`src/rtl/ifu_fetch_fifo_if.sv`:
```
// IFU fetch-FIFO bus: fetch control, instruction-memory read port and IDU pop port.
// master = the fetch FIFO, slave = the surrounding fetch control / imem / IDU.
interface ifu_fetch_fifo_if #(
   parameter int FIFO_IFU_WIDTH = 64,
   parameter int ADDR_WIDTH     = 16,
   parameter int LEN_WIDTH      = 16
);
   logic                      fetch_start;
   logic [ADDR_WIDTH-1:0]     fetch_base_addr;
   logic [LEN_WIDTH-1:0]      fetch_len;
   logic                      imem_rd_en;
   logic [ADDR_WIDTH-1:0]     imem_addr;
   logic [FIFO_IFU_WIDTH-1:0] imem_rd_data;
   logic                      idu2ifu_rd_rqst;
   logic                      ifu2idu_fifo_empty;
   logic [FIFO_IFU_WIDTH-1:0] ifu2idu_rd_data;
   logic                      ifu2idu_rd_data_vld;
   logic                      fetch_busy;
   logic                      fetch_done;
   logic                      fifo_underflow;

   modport master (
      input  fetch_start, fetch_base_addr, fetch_len, imem_rd_data, idu2ifu_rd_rqst,
      output imem_rd_en, imem_addr, ifu2idu_fifo_empty, ifu2idu_rd_data,
             ifu2idu_rd_data_vld, fetch_busy, fetch_done, fifo_underflow
   );

   modport slave (
      output fetch_start, fetch_base_addr, fetch_len, imem_rd_data, idu2ifu_rd_rqst,
      input  imem_rd_en, imem_addr, ifu2idu_fifo_empty, ifu2idu_rd_data,
             ifu2idu_rd_data_vld, fetch_busy, fetch_done, fifo_underflow
   );
endinterface

```
`src/rtl/ifu_fetch_fifo.sv`:
```
// Streams a programmed run of instruction words from imem into a circular FIFO
// and serves IDU pops with read data one cycle after each accepted request.
module ifu_fetch_fifo #(
   parameter int FIFO_IFU_WIDTH = 64,
   parameter int DEPTH          = 16,
   parameter int ADDR_WIDTH     = 16,
   parameter int LEN_WIDTH      = 16
) (
   input  logic             clk,
   input  logic             rst,
   ifu_fetch_fifo_if.master bus
);
   localparam int PW = $clog2(DEPTH);
   localparam int CW = PW + 1;
   localparam logic [CW:0] DEPTH_OCC = (CW+1)'(DEPTH);

   typedef enum logic [1:0] {IDLE, FETCH, DRAIN, DONE} state_t;

   typedef struct packed {
      logic [ADDR_WIDTH-1:0] addr;
      logic [LEN_WIDTH-1:0]  remain;
   } run_t;

   state_t                    state_q, state_d;
   run_t                      run_q, run_d;
   logic                      issue, start_acc;
   logic                      inflight_q;
   logic                      busy_q, busy_d, done_q, underflow_q;

   logic [FIFO_IFU_WIDTH-1:0] mem [DEPTH];
   logic [PW-1:0]             wptr_q, rptr_q;
   logic [CW-1:0]             count_q;
   logic [CW:0]               occ;
   logic                      push, pop, fifo_empty;
   logic [FIFO_IFU_WIDTH-1:0] rd_data_q;
   logic                      rd_vld_q;

   assign fifo_empty = (count_q == '0);
   assign push       = inflight_q;
   assign pop        = bus.idu2ifu_rd_rqst && !fifo_empty;
   // Slots already promised to an in-flight read count as used; pops are not credited.
   assign occ        = {1'b0, count_q} + {{CW{1'b0}}, inflight_q};

   always_comb begin
      state_d   = state_q;
      run_d     = run_q;
      issue     = 1'b0;
      start_acc = 1'b0;
      busy_d    = busy_q;
      case (state_q)
         IDLE: begin
            if (bus.fetch_start) begin
               start_acc  = 1'b1;
               busy_d     = 1'b1;
               run_d.addr   = bus.fetch_base_addr;
               run_d.remain = bus.fetch_len;
               state_d    = (bus.fetch_len == '0) ? DONE : FETCH;
            end
         end
         FETCH: begin
            if (run_q.remain != '0 && occ < DEPTH_OCC) begin
               issue        = 1'b1;
               run_d.addr   = run_q.addr + ADDR_WIDTH'(1);
               run_d.remain = run_q.remain - LEN_WIDTH'(1);
               if (run_q.remain == LEN_WIDTH'(1)) state_d = DRAIN;
            end
         end
         DRAIN: state_d = DONE;
         DONE: begin
            busy_d  = 1'b0;
            state_d = IDLE;
         end
         default: state_d = IDLE;
      endcase
   end

   always_ff @(posedge clk or posedge rst) begin
      if (rst) begin
         state_q     <= IDLE;
         run_q       <= '0;
         inflight_q  <= 1'b0;
         busy_q      <= 1'b0;
         done_q      <= 1'b0;
         underflow_q <= 1'b0;
      end else begin
         state_q    <= state_d;
         run_q      <= run_d;
         inflight_q <= issue;
         busy_q     <= busy_d;
         done_q     <= (state_q == DONE);
         if (bus.idu2ifu_rd_rqst && fifo_empty) underflow_q <= 1'b1;
         else if (start_acc)                    underflow_q <= 1'b0;
      end
   end

   always_ff @(posedge clk or posedge rst) begin
      if (rst) begin
         wptr_q    <= '0;
         rptr_q    <= '0;
         count_q   <= '0;
         rd_data_q <= '0;
         rd_vld_q  <= 1'b0;
      end else begin
         rd_vld_q <= pop;
         if (push) wptr_q <= wptr_q + PW'(1);
         if (pop) begin
            rptr_q    <= rptr_q + PW'(1);
            rd_data_q <= mem[rptr_q];
         end
         case ({push, pop})
            2'b10:   count_q <= count_q + CW'(1);
            2'b01:   count_q <= count_q - CW'(1);
            default: count_q <= count_q;
         endcase
      end
   end

   // Storage needs no reset; only pointer/count state defines what is valid.
   always_ff @(posedge clk) begin
      if (push) mem[wptr_q] <= bus.imem_rd_data;
   end

   assign bus.imem_rd_en          = issue;
   assign bus.imem_addr           = run_q.addr;
   assign bus.ifu2idu_fifo_empty  = fifo_empty;
   assign bus.ifu2idu_rd_data     = rd_data_q;
   assign bus.ifu2idu_rd_data_vld = rd_vld_q;
   assign bus.fetch_busy          = busy_q;
   assign bus.fetch_done          = done_q;
   assign bus.fifo_underflow      = underflow_q;
endmodule

```
`src/flat_wrapper.sv`:
```
// flat-port wrapper written by rule: the top's interface ports become plain ports
module ifu_fetch_fifo_flat 
#(
   parameter int FIFO_IFU_WIDTH = 64,
   parameter int DEPTH          = 16,
   parameter int ADDR_WIDTH     = 16,
   parameter int LEN_WIDTH      = 16
)
  (clk, rst, bus_fetch_start, bus_fetch_base_addr, bus_fetch_len, bus_imem_rd_data, bus_idu2ifu_rd_rqst, bus_imem_rd_en, bus_imem_addr, bus_ifu2idu_fifo_empty, bus_ifu2idu_rd_data, bus_ifu2idu_rd_data_vld, bus_fetch_busy, bus_fetch_done, bus_fifo_underflow);
  ifu_fetch_fifo_if #(.FIFO_IFU_WIDTH(FIFO_IFU_WIDTH), .ADDR_WIDTH(ADDR_WIDTH), .LEN_WIDTH(LEN_WIDTH)) bus_i ();
  input  logic clk;
  input  logic rst;
  input wire logic [$bits(bus_i.fetch_start)-1:0] bus_fetch_start;
  input wire logic [$bits(bus_i.fetch_base_addr)-1:0] bus_fetch_base_addr;
  input wire logic [$bits(bus_i.fetch_len)-1:0] bus_fetch_len;
  input wire logic [$bits(bus_i.imem_rd_data)-1:0] bus_imem_rd_data;
  input wire logic [$bits(bus_i.idu2ifu_rd_rqst)-1:0] bus_idu2ifu_rd_rqst;
  output wire logic [$bits(bus_i.imem_rd_en)-1:0] bus_imem_rd_en;
  output wire logic [$bits(bus_i.imem_addr)-1:0] bus_imem_addr;
  output wire logic [$bits(bus_i.ifu2idu_fifo_empty)-1:0] bus_ifu2idu_fifo_empty;
  output wire logic [$bits(bus_i.ifu2idu_rd_data)-1:0] bus_ifu2idu_rd_data;
  output wire logic [$bits(bus_i.ifu2idu_rd_data_vld)-1:0] bus_ifu2idu_rd_data_vld;
  output wire logic [$bits(bus_i.fetch_busy)-1:0] bus_fetch_busy;
  output wire logic [$bits(bus_i.fetch_done)-1:0] bus_fetch_done;
  output wire logic [$bits(bus_i.fifo_underflow)-1:0] bus_fifo_underflow;
  assign bus_i.fetch_start = bus_fetch_start;
  assign bus_i.fetch_base_addr = bus_fetch_base_addr;
  assign bus_i.fetch_len = bus_fetch_len;
  assign bus_i.imem_rd_data = bus_imem_rd_data;
  assign bus_i.idu2ifu_rd_rqst = bus_idu2ifu_rd_rqst;
  assign bus_imem_rd_en = bus_i.imem_rd_en;
  assign bus_imem_addr = bus_i.imem_addr;
  assign bus_ifu2idu_fifo_empty = bus_i.ifu2idu_fifo_empty;
  assign bus_ifu2idu_rd_data = bus_i.ifu2idu_rd_data;
  assign bus_ifu2idu_rd_data_vld = bus_i.ifu2idu_rd_data_vld;
  assign bus_fetch_busy = bus_i.fetch_busy;
  assign bus_fetch_done = bus_i.fetch_done;
  assign bus_fifo_underflow = bus_i.fifo_underflow;
  ifu_fetch_fifo #(.FIFO_IFU_WIDTH(FIFO_IFU_WIDTH), .DEPTH(DEPTH), .ADDR_WIDTH(ADDR_WIDTH), .LEN_WIDTH(LEN_WIDTH)) u_core (.clk(clk), .rst(rst), .bus(bus_i));
endmodule
```
`config.mk`:
```
export PLATFORM = ihp-sg13g2
export DESIGN_NAME = ifu_fetch_fifo_flat
export DESIGN_NICKNAME = d
export VERILOG_FILES = /design/src/rtl/ifu_fetch_fifo_if.sv /design/src/rtl/ifu_fetch_fifo.sv /design/src/flat_wrapper.sv
export SDC_FILE = /design/constraint.sdc
export NUM_CORES = 1
export LEC_CHECK = 0
export ABC_AREA = 1
export BUFFER_PORTS_ARGS = -buffer_cell sg13g2_buf_2
export CAP_MARGIN = 20
export CORE_ASPECT_RATIO = 1.2
export CORE_MARGIN = 20
export CORE_UTILIZATION = 40
export CTS_CLUSTER_SIZE = 4
export DETAILED_ROUTE_END_ITERATION = 8
export GPL_ROUTABILITY_DRIVEN = 1
export HOLD_SLACK_MARGIN = 0.12
export MAX_ROUTING_LAYER = Metal4
export PLACE_DENSITY = 0.66
export SLEW_MARGIN = 20
export SYNTH_ARGS = -nofsm -noshare
export SYNTH_HDL_FRONTEND = slang
export SYNTH_SLANG_ARGS = --single-unit
```
`constraint.sdc`:
```
create_clock -name clk -period 4.35 [get_ports clk]
set_clock_uncertainty 0.2 [all_clocks]
set_input_delay 0.435 -clock clk [delete_from_list [all_inputs] [get_ports clk]]
set_output_delay 0.435 -clock clk [all_outputs]
set_load 0.1 [all_outputs]
```
# After elaboration in Yosys (flattened, before gate mapping)

Memories as Yosys holds them, arrays and structs flattened. A register that Yosys moved wholly into a read port is not among the register bits.
Cells that the tools add are included.

Flip-flop bits (word level): 52
Bits in latches: 0
Bits in writable memories: 1024
ROM bits: 0
Input bits: 100
Output and inout port bits: 86
Logic and storage cells: 63
Memories kept: 1

Add/sub/neg operators: 7
Multiply operators: 0
Divide/modulo/power cells: 0
Magnitude comparators: 1
Equal/unequal tests: 9
Shift-type cells: 0
Mux-type cells: 19
Bitwise logic cells: 0
Reduce and logical (&&, ||, !) cells: 15

Memories:

| name       | depth | bits a word | read ports | clocked after Yosys merged registers in | write ports | line                 | source |
|---|---|---|---|---|---|---|---|
| u_core.mem | 16    | 64          | 1          | 1                                       | 1           | ifu_fetch_fifo.sv:30 | `logic [FIFO_IFU_WIDTH-1:0] mem [DEPTH];` |

Operators with widths:

| kind                                                                         | number |
|---|---|
| 32-bit two-way mux                                                           | 2 |
| 32-bit case mux with 2 select lines                                          | 1 |
| 16-bit by 1-bit adder with 16-bit output, second input constant              | 1 |
| 16-bit by 1-bit equality test with 1-bit output, second input constant       | 1 |
| 16-bit zero test                                                             | 1 |
| 16-bit nonzero test                                                          | 1 |
| 16-bit by 1-bit subtractor with 16-bit output, second input constant         | 1 |
| 5-bit case mux with 2 select lines                                           | 1 |
| 1-bit two-way mux                                                            | 9 |
| 4-bit by 1-bit adder with 4-bit output, second input constant                | 2 |
| 2-bit two-way mux                                                            | 4 |
| 2-bit case mux with 4 select lines                                           | 1 |
| 2-bit nonzero test                                                           | 4 |
| 5-bit by 1-bit adder with 6-bit output                                       | 1 |
| 2-bit equality test, second input constant                                   | 3 |
| 6-bit by 5-bit less-than comparator with 1-bit output, second input constant | 1 |
| 3-bit AND reduction                                                          | 2 |
| 5-bit by 1-bit adder with 5-bit output, second input constant                | 1 |
| 5-bit zero test                                                              | 1 |
| 5-bit by 1-bit subtractor with 5-bit output, second input constant           | 1 |
| 2-bit by 1-bit equality test with 1-bit output, second input constant        | 2 |
| 2-bit by 1-bit != test with 1-bit output, second input constant              | 2 |
| 1-bit logical AND                                                            | 3 |
| 2-bit zero test                                                              | 1 |
| 4 further kinds                                                              | 4 |

# Longest topological paths before layout

Gate-level depths: netlist (run 1).

Word-level depth: 5
Gate-level depth with buffers: 16
Mapped depth without buffers: 14

# Worst setup path after synthesis (run 1)

No wires, ideal clock.

Kind: flip-flop to flip-flop
From: reg u_core.count_q[0]
To: reg u_core.count_q[2]
Library setup time: 0.127 ns
Arrival time: 1.622 ns
Path slack: 2.401 ns
Stages on the path, launching flop included: 14
Buffers on the path: 2
Cell sequence: dfrbpq_1 > buf_4 > nor4_1 > nand2b_1 > inv_1 > nor2_1 > buf_4 > nand2_1 > xnor2_1 > inv_1 > a21oi_1 > nand2_1 > o21ai_1 > xnor2_1

Word-level cells in the longest chain between the ends: 5
Elaborated cells on any way between the ends: 9
Those cells by class: 2 x add/sub; 2 x eq/ne; 1 x mux; 4 x reduce/logical

Ends and longest elaborated chain:

| what                                                                                  | line                  | source |
|---|---|---|
| start, declared                                                                       | ifu_fetch_fifo.sv:32  | `logic [CW-1:0] count_q;` |
| start signal, assigned                                                                | ifu_fetch_fifo.sv:111 | `2'b10: count_q <= count_q + CW'(1);` |
| start signal, assigned                                                                | ifu_fetch_fifo.sv:112 | `2'b01: count_q <= count_q - CW'(1);` |
| start signal, assigned                                                                | ifu_fetch_fifo.sv:113 | `default: count_q <= count_q;` |
| 5-bit zero test (*)                                                                   | ifu_fetch_fifo.sv:38  | `assign fifo_empty = (count_q == '0);` |
| via bus_ifu2idu_fifo_empty                                                            | flat_wrapper.sv:20    | `output wire logic [$bits(bus_i.ifu2idu_fifo_empty)-1:0] bus_ifu2idu_fifo_empty;` |
| 1-bit zero test (*)                                                                   | ifu_fetch_fifo.sv:40  | `assign pop = bus.idu2ifu_rd_rqst && !fifo_empty;` |
| 1-bit logical AND (*)                                                                 | ifu_fetch_fifo.sv:40  |  |
| via u_core.pop                                                                        | ifu_fetch_fifo.sv:34  | `logic push, pop, fifo_empty;` |
| 2-bit by 1-bit equality test with 1-bit output or 2-bit equality test (tied branches) | ifu_fetch_fifo.sv:110 | `case ({push, pop})` |
| 5-bit case mux with 2 select lines or 2-bit nonzero test (tied branches)              | n/a                   |  |

The timed path passes the listed nets; every way through them passes the cells marked *.
A chain may end at the register's enable or synchronous reset.

# Final worst setup path (run 1)

From: reg u_core.inflight_q
To: mem u_core.mem[11][61]

Word-level cells in the longest chain between the ends: 2

Ends and longest elaborated chain:

| what                                    | line                  | source |
|---|---|---|
| start, declared                         | ifu_fetch_fifo.sv:27  | `logic inflight_q;` |
| start signal, assigned                  | ifu_fetch_fifo.sv:88  | `inflight_q <= issue;` |
| 1-bit two-way mux                       | ifu_fetch_fifo.sv:120 | `if (push) mem[wptr_q] <= bus.imem_rd_data;` |
| 1-bit two-way mux (not written as such) | ifu_fetch_fifo.sv:120 |  |
| end, declared                           | ifu_fetch_fifo.sv:30  |  |

No other way between the ends.

==> summary.md, run 1 <==
| Metric | Value |
|---|---|
| Status | `finished with violations` |
| Failing checks | `fanout limit` |
| Pwr dens | `397.5 nW/um2` |
| Syn-to-layout area delta | `47.78%` |
| Core area | `235,200 um2` |
| Post-route DRC | `0` |
| WL Metal4 | `11,680 um` |
| Pre-antenna DRT Iters | `5` |
| DRT Wirelength | `240,300 um` |
| Number of CTS-inserted buffers | `366` |
| Routed WL per cell | `27.92 um` |
| First-pass GRT wire length | `367,700 um` |
| FILL cells | `11,540` |
| Initial antenna violation count | `0` |
| Ys Warns | `1` |
| Fin crit period | `2887 ps` |
| Static Leak | `7291 nW` |
| IO Pins | `186` |
| CP required | `4460 ps` |
| Initial core utilization | `40.43%` |
| Die Y | `574.1 um` |
| GRT busiest layer | `Metal2` |
| Net Sw Power | `14.45 mW` |
| # diodes | `0` |
| Metal2 GRT Util | `27.28%` |
| Global Route Usage Sum | `15.02%` |
| Gpl congestion | `0.6102` |
| Post-synthesis cell type count | `33` |
| Clock Path Buffers | `4` |
| Internal Power | `41.40 mW` |
| Most frequent cells in the layout | `dfrbpq_1 (1,140), dlygate4sd3_1 (1,041), tiehi (1,024)` |
| Die area | `278,500 um2` |
| HP Class | `flip-flop to flip-flop` |
| FP Rows | `140` |
| Cell Area, Synth | `95,100 um2` |
| Kind of critical path | `flip-flop to flip-flop` |
| Synth Instances | `5,756` |
| Multi-input logic area | `34,070 um2` |
| Setup tns final | `0 ps` |
| Non-Filler Instances | `8,605` |
| Worst VDD drop | `0.01484 V` |
| Combinational Power Share | `28.8%` |
| Final ANT Viol Nets | `0` |
| Final Hold Viols | `0` |
| Clock power share | `32.3%` |
| Switching Fraction | `25.86%` |
| Register area share after synthesis | `58.73%` |
| Post-CTS Resized | `0` |
| Register Area | `55,850 um2` |
| Gr ovfl total | `0` |
| Worst-skew pair later-pin latency | `450 ps` |
| Crit start category | `flip-flop` |
| Worst Path Max Fanout | `8` |
| Slew Limit Headroom | `77.31%` |
| HPWL Detailed | `159,600 um` |
| Max-Cap Viols | `0` |
| Die W | `485.1 um` |
| Sink Count | `1,140` |
| Buffers on Ports | `185` |
| CP endpoint kind | `flip-flop` |
| WL Metal3 | `103,700 um` |
| GRT Metal4 Usage | `0.2932%` |
| Root Buffer | `buf_16` |
| Metal2 WL | `124,900 um` |
| Routed via count | `50,770` |
| Pin count of the biggest net entering global routing | `17` |
| Clock input transition at the sequential cells of the worst setup and hold paths | `20 ps` |
| TAP cells | `0` |
| Final worst path period share | `66.38%` |
| Unrepaired setup endpoints after global routing | `no` |
| H-tree depth | `6` |
| Flop-to-flop setup slack | `1460 ps` |
| Via density | `5.900` |
| Max-fanout violation count | `1` |
| TritonCTS clock tree | `built` |
| CP arrival | `2990 ps` |
| Fmax | `0.3463 GHz` |
| Nets@finish | `8,672` |
| Sequential share of power | `38.9%` |
| Share of layout cells above drive strength 1 | `7.170%` |
| Number of synthesized register bits | `1,140` |
| Worst Max-Slew Pin Slew | `569.0 ps` |
| Synth Area per Inst | `16.52 um2` |
| Vias in the first global route | `51,010` |
| Commonest non-fill, non-tap cell in the layout | `dfrbpq_1` |
| DR iter-0 viols | `2,746` |
| Final Setup Violations | `0` |
| Inst Count DP | `7,163` |
| GRT Metal3 Usage | `17.00%` |
| Hold_ws | `106.2 ps` |
| Predominant post-synthesis flop cell | `dfrbpq_1` |
| Slew Limit Fails | `0` |
what timing repair did:
| action | in CTS | in global routing |
|---|---|---|
| setup endpoints to repair | 0 | 0 |
| hold buffers | 1041 | 0 |
| setup buffers | 0 | 0 |
| hold endpoints to repair | 996 | 0 |
final cells by class:
type                    instances  area share (%)
repair buffers               1989           17.25
inverters                     139          0.5435
flip-flops and latches       1140           39.74
clock buffers                 401           12.94
multi-input cells            3912           24.24
tie cells                    1024           5.288
metrics by stage:
step                setup slack (ps)  power (mW)  utilization (%)  instance area (um2)
floorplan                       1518       29.56                -               102500
global placement                1891       32.58            44.79               105400
detailed placement              1838       32.91            44.79               105400
CTS                             1476       55.42            59.75               140500
global route                    1245       58.02            59.75               140500
finish                          1463       55.86            59.75               140500
final timing paths:
kind / start / endpoint / cells past startpoint
worst max-delay path: u_core.inflight_q / u_core.mem[11][61] / 10
min in group asynchronous: rst / u_core.bus.ifu2idu_rd_data[24] / 2
worst min register to register: u_core.mem[4][32] / u_core.mem[4][32] / 2
worst max register to register: u_core.inflight_q / u_core.mem[11][61] / 10
max in group asynchronous: rst / u_core.bus.ifu2idu_rd_data[5] / 5
worst min-delay path: u_core.mem[4][32] / u_core.mem[4][32] / 2
state kept, by name (all words and copies together), names as in the netlist:
signal	cells
u_core.bus.fetch_busy	1
u_core.mem	1024
u_core.inflight_q	1
u_core.run_q	16
u_core.bus.imem_addr	16
u_core.bus.fetch_done	1
u_core.bus.ifu2idu_rd_data	64
u_core.bus.fifo_underflow	1
u_core.state_q	2
u_core.wptr_q	4
u_core.rptr_q	4
u_core.count_q	5
u_core.bus.ifu2idu_rd_data_vld	1
synth_stat cells (4+ instances only):
cell type / number / area [um2]
dfrbpq_1: 1140 / 55850
o21ai_1: 1015 / 9208
nand2_1: 1008 / 7316
buf_1: 516 / 3745
nand3_1: 470 / 4264
a21oi_1: 454 / 4119
nand2b_1: 381 / 3456
nor2_1: 306 / 2221
inv_1: 137 / 745.7
a22oi_1: 72 / 781.1
a221oi_1: 71 / 1031
a21o_1: 68 / 863.7
buf_2: 35 / 317.5
xnor2_1: 15 / 217.7
nand2_2: 9 / 97.98
nor3_1: 8 / 72.58
nand4_1: 6 / 65.32
nor2b_1: 6 / 54.43
buf_4: 5 / 72.58
nor4_1: 5 / 54.43
buf_16: 4 / 181.4
buf_8: 4 / 94.35
nor2_2: 4 / 43.55
nor3_2: 4 / 65.32
metal layers:
layer   vias to the layer above  share of wire, %
Metal5                        -                 0
Metal4                        0               4.9
Metal3                     1722                43
Metal2                    23970                52
Metal1                    25080                 -
power groups by stage:
stage	Clock, mW	Sequential (mW)	Combinational, mW
4_1_cts	18.0	21.6	15.8
2_1_floorplan	0	22.3	7.28
3_3_place_gp	0	21.9	10.7
6_report	18.0	21.8	16.1
3_5_place_dp	0	22.0	10.9
5_1_grt	18.5	22.1	17.4
logic make-up (layout without fill, tap and decap cells):
family | after synthesis | in the layout | share of synthesized area (%)
buffers and inverters | 703 | 2529 | 5.442
AND/OR/NAND/NOR | 2214 | 2214 | 18.72
flip-flops | 1140 | 1140 | 58.73
XOR/XNOR | 17 | 17 | 0.2595
other | 1 | 1024 | 0.007632
AO/OA/AOI/OAI | 1680 | 1680 | 16.83
multiplexers | 1 | 1 | 0.01908
critical path, stage by stage (launching register included):
cell,delay [ps]
dfrbpq_1,260
nand2_1,140
nor2b_1,240
nand2_1,460
buf_2,270
buf_1,220
buf_1,230
buf_1,220
nand2_1,80
o21ai_1,60
dlygate4sd3_1,390
Power figures use the tool's default switching activity.
==> inputs of run 2 (changes only) <==
clock period = 2.85 ns   (was 4.35 ns; I/O delays follow)
==> summary.md, run 2 (synthesized netlist as in run 1, its figures left out) <==
| Metric | Value |
|---|---|
| Slew Limit Headroom | `69.17%` |
| Most used cell, CP | `buf_4` |
| WL Metal4 | `12,500 um` |
| IO Pins | `186` |
| HP Class | `flip-flop to flip-flop` |
| Sequence of cells on the critical path | `inv_1 > nor3_1 > nand2_1 > buf_4 > buf_4 > buf_2 > o21ai_1 > dlygate4sd3_1` |
| Worst Max-Slew Pin Slew | `772.9 ps` |
| Final Setup Violations | `0` |
| Status | `finished with violations` |
| Static Leak | `7232 nW` |
| Register name with the most flops | `u_core.mem` |
| H-tree depth | `6` |
| Hold path start | `u_core.mem[3][52]` |
| Metal2 WL | `126,700 um` |
| Slew Limit Fails | `0` |
| Setup tns final | `0 ps` |
| Pwr dens | `603.9 nW/um2` |
| Critical path buffers and inverters | `5` |
| Unrepaired setup endpoints after global routing | `no` |
| CP endpoint kind | `flip-flop` |
| CP required | `2960 ps` |
| Worst hold path endpoint | `u_core.mem[3][52]` |
| Initial core utilization | `40.43%` |
| Core area | `235,200 um2` |
| Failing checks | `fanout limit` |
| Fin util | `60.41%` |
| Worst VDD drop | `0.02132 V` |
| Via density | `5.903` |
| Final worst path period share | `89.73%` |
| Share of layout cells above drive strength 1 | `8.252%` |
| Sink Count | `1,140` |
| Worst r2r path cells | `8` |
| Die Y | `574.1 um` |
| Setup bufs post-CTS | `0` |
| Global Route Usage Sum | `15.31%` |
| Die W | `485.1 um` |
| CP arrival | `2670 ps` |
| TritonCTS clock tree | `built` |
| Kind of critical path | `flip-flop to flip-flop` |
| Max reg flops | `1,024` |
| Final Hold Viols | `0` |
| Most frequent cells in the layout | `dfrbpq_1 (1,140), dlygate4sd3_1 (1,073), tiehi (1,024)` |
| Crit start category | `flip-flop` |
| Routed via count | `51,430` |
| Final ANT Viol Nets | `0` |
| Root Buffer | `buf_16` |
| Max-Cap Viols | `0` |
| FILL cells | `11,400` |
| Buffers on Ports | `185` |
| Worst-skew pair later-pin latency | `450 ps` |
| Fmax | `0.3910 GHz` |
| Gr ovfl total | `0` |
| Flop-to-flop setup slack | `290 ps` |
| TAP cells | `0` |
| Max-fanout violation count | `1` |
| Gpl congestion | `0.6111` |
| Nets@finish | `8,780` |
| Initial antenna violation count | `1` |
| DRT Wirelength | `244,700 um` |
| Fin crit period | `2557 ps` |
| Vias in the first global route | `51,860` |
| Post-route DRC | `0` |
| Worst Path Max Fanout | `8` |
| Commonest non-fill, non-tap cell in the layout | `dfrbpq_1` |
| Slowest cell on crit path | `nand2_1` |
| FP Rows | `140` |
| Hold Crit Depth | `2` |
| Slowest stage delay, CP | `500 ps` |
| DR iter-0 viols | `3,187` |
| Syn-to-layout area delta | `49.41%` |
| Clock input transition at the sequential cells of the worst setup and hold paths | `20 ps` |
| Clock Path Buffers | `4` |
| WL Metal3 | `105,600 um` |
| Multi-input logic area | `34,070 um2` |
| RR Startpoint | `u_core.inflight_q` |
| Die area | `278,500 um2` |
| First-pass GRT wire length | `373,900 um` |
| HPWL Detailed | `160,000 um` |
| Post-CTS Resized | `0` |
| Pin count of the biggest net entering global routing | `17` |
| CP delay by family, top | `buffers and inverters` |
| Register Area | `55,850 um2` |
| # diodes | `0` |
| R2r endpoint | `u_core.mem[8][21]` |
| Routed WL per cell | `28.09 um` |
| Pre-antenna DRT Iters | `5` |
| Number of CTS-inserted buffers | `366` |
## run 2: cell types whose count changed in the layout (fill, tap and decap cells not counted), sizes merged
cell	change
dlygate4sd3	+32
buf	+76
## run 2: worst max-delay path by stage
stage,endpoint,slack (ps),cells after the start,from
3_5_place_dp,u_core.bus.ifu2idu_rd_data[50],490,12,u_core.rptr_q[1]
3_3_place_gp,u_core.bus.ifu2idu_rd_data[50],550,12,u_core.rptr_q[1]
5_1_grt,u_core.mem[12][55],180,7,u_core.inflight_q
2_1_floorplan,u_core.bus.fetch_busy,170,1,rst
6_report,u_core.mem[8][21],290,8,u_core.inflight_q
4_1_cts,u_core.mem[14][31],280,7,u_core.inflight_q
## run 2: power breakdown
part | total, mW | switching (mW) | internal, mW
clock network | 27.5 | 7.15 | 20.4
logic | 25.1 | 12.7 | 12.4
registers | 33.1 | 2.35 | 30.8
total | 85.8 | 22.2 | 63.6
## run 2: what timing repair did
item / CTS / global route
endpoints found under the hold margin: 1067 / 3
setup endpoints to repair: 0 / 0
hold buffers: 1070 / 3
## run 2: area by class of cell
| cell class | instances | share of cell area (%) |
|---|---|---|
| Multi-Input combinational cell | 3912 | 23.98 |
| Timing Repair Buffer | 2097 | 18.15 |
| Tie cell | 1024 | 5.230 |
| Sequential cell | 1140 | 39.30 |
| Clock buffer | 401 | 12.80 |
| Inverter | 139 | 0.5376 |
## run 2: worst reg2reg max path: cells and delay by family, from the launching register on
kind,cells,stage delay [ps]
DFF,1,260
buffers and inverters,5,1090
and+or+nand+nor,2,730
AOI/OAI and AO/OA,1,140
## run 2: through the flow
stage | hold slack (ps) | instances | setup slack [ps] | power [mW] | area (um2)
after floorplan | 63.62 | 6779 | 168.4 | 45.11 | 102500
after global placement | 74.81 | 7239 | 547.6 | 50.08 | 106400
after detailed placement | 77.72 | 7239 | 492.8 | 50.55 | 106400
after CTS | 120.1 | 8710 | 278.3 | 85.08 | 142000
after global routing | 127.9 | 8713 | 181.0 | 89.16 | 142100
final | 110.6 | 8713 | 292.6 | 85.81 | 142100
## run 2: per-layer routing
layer	part of all wire, %	vias up	global-route usage, %
Metal5	0	-	-
Metal4	5.1	0	0.3274
Metal3	43	1827	17.30
Metal2	52	24270	27.83
Metal1	-	25330	-
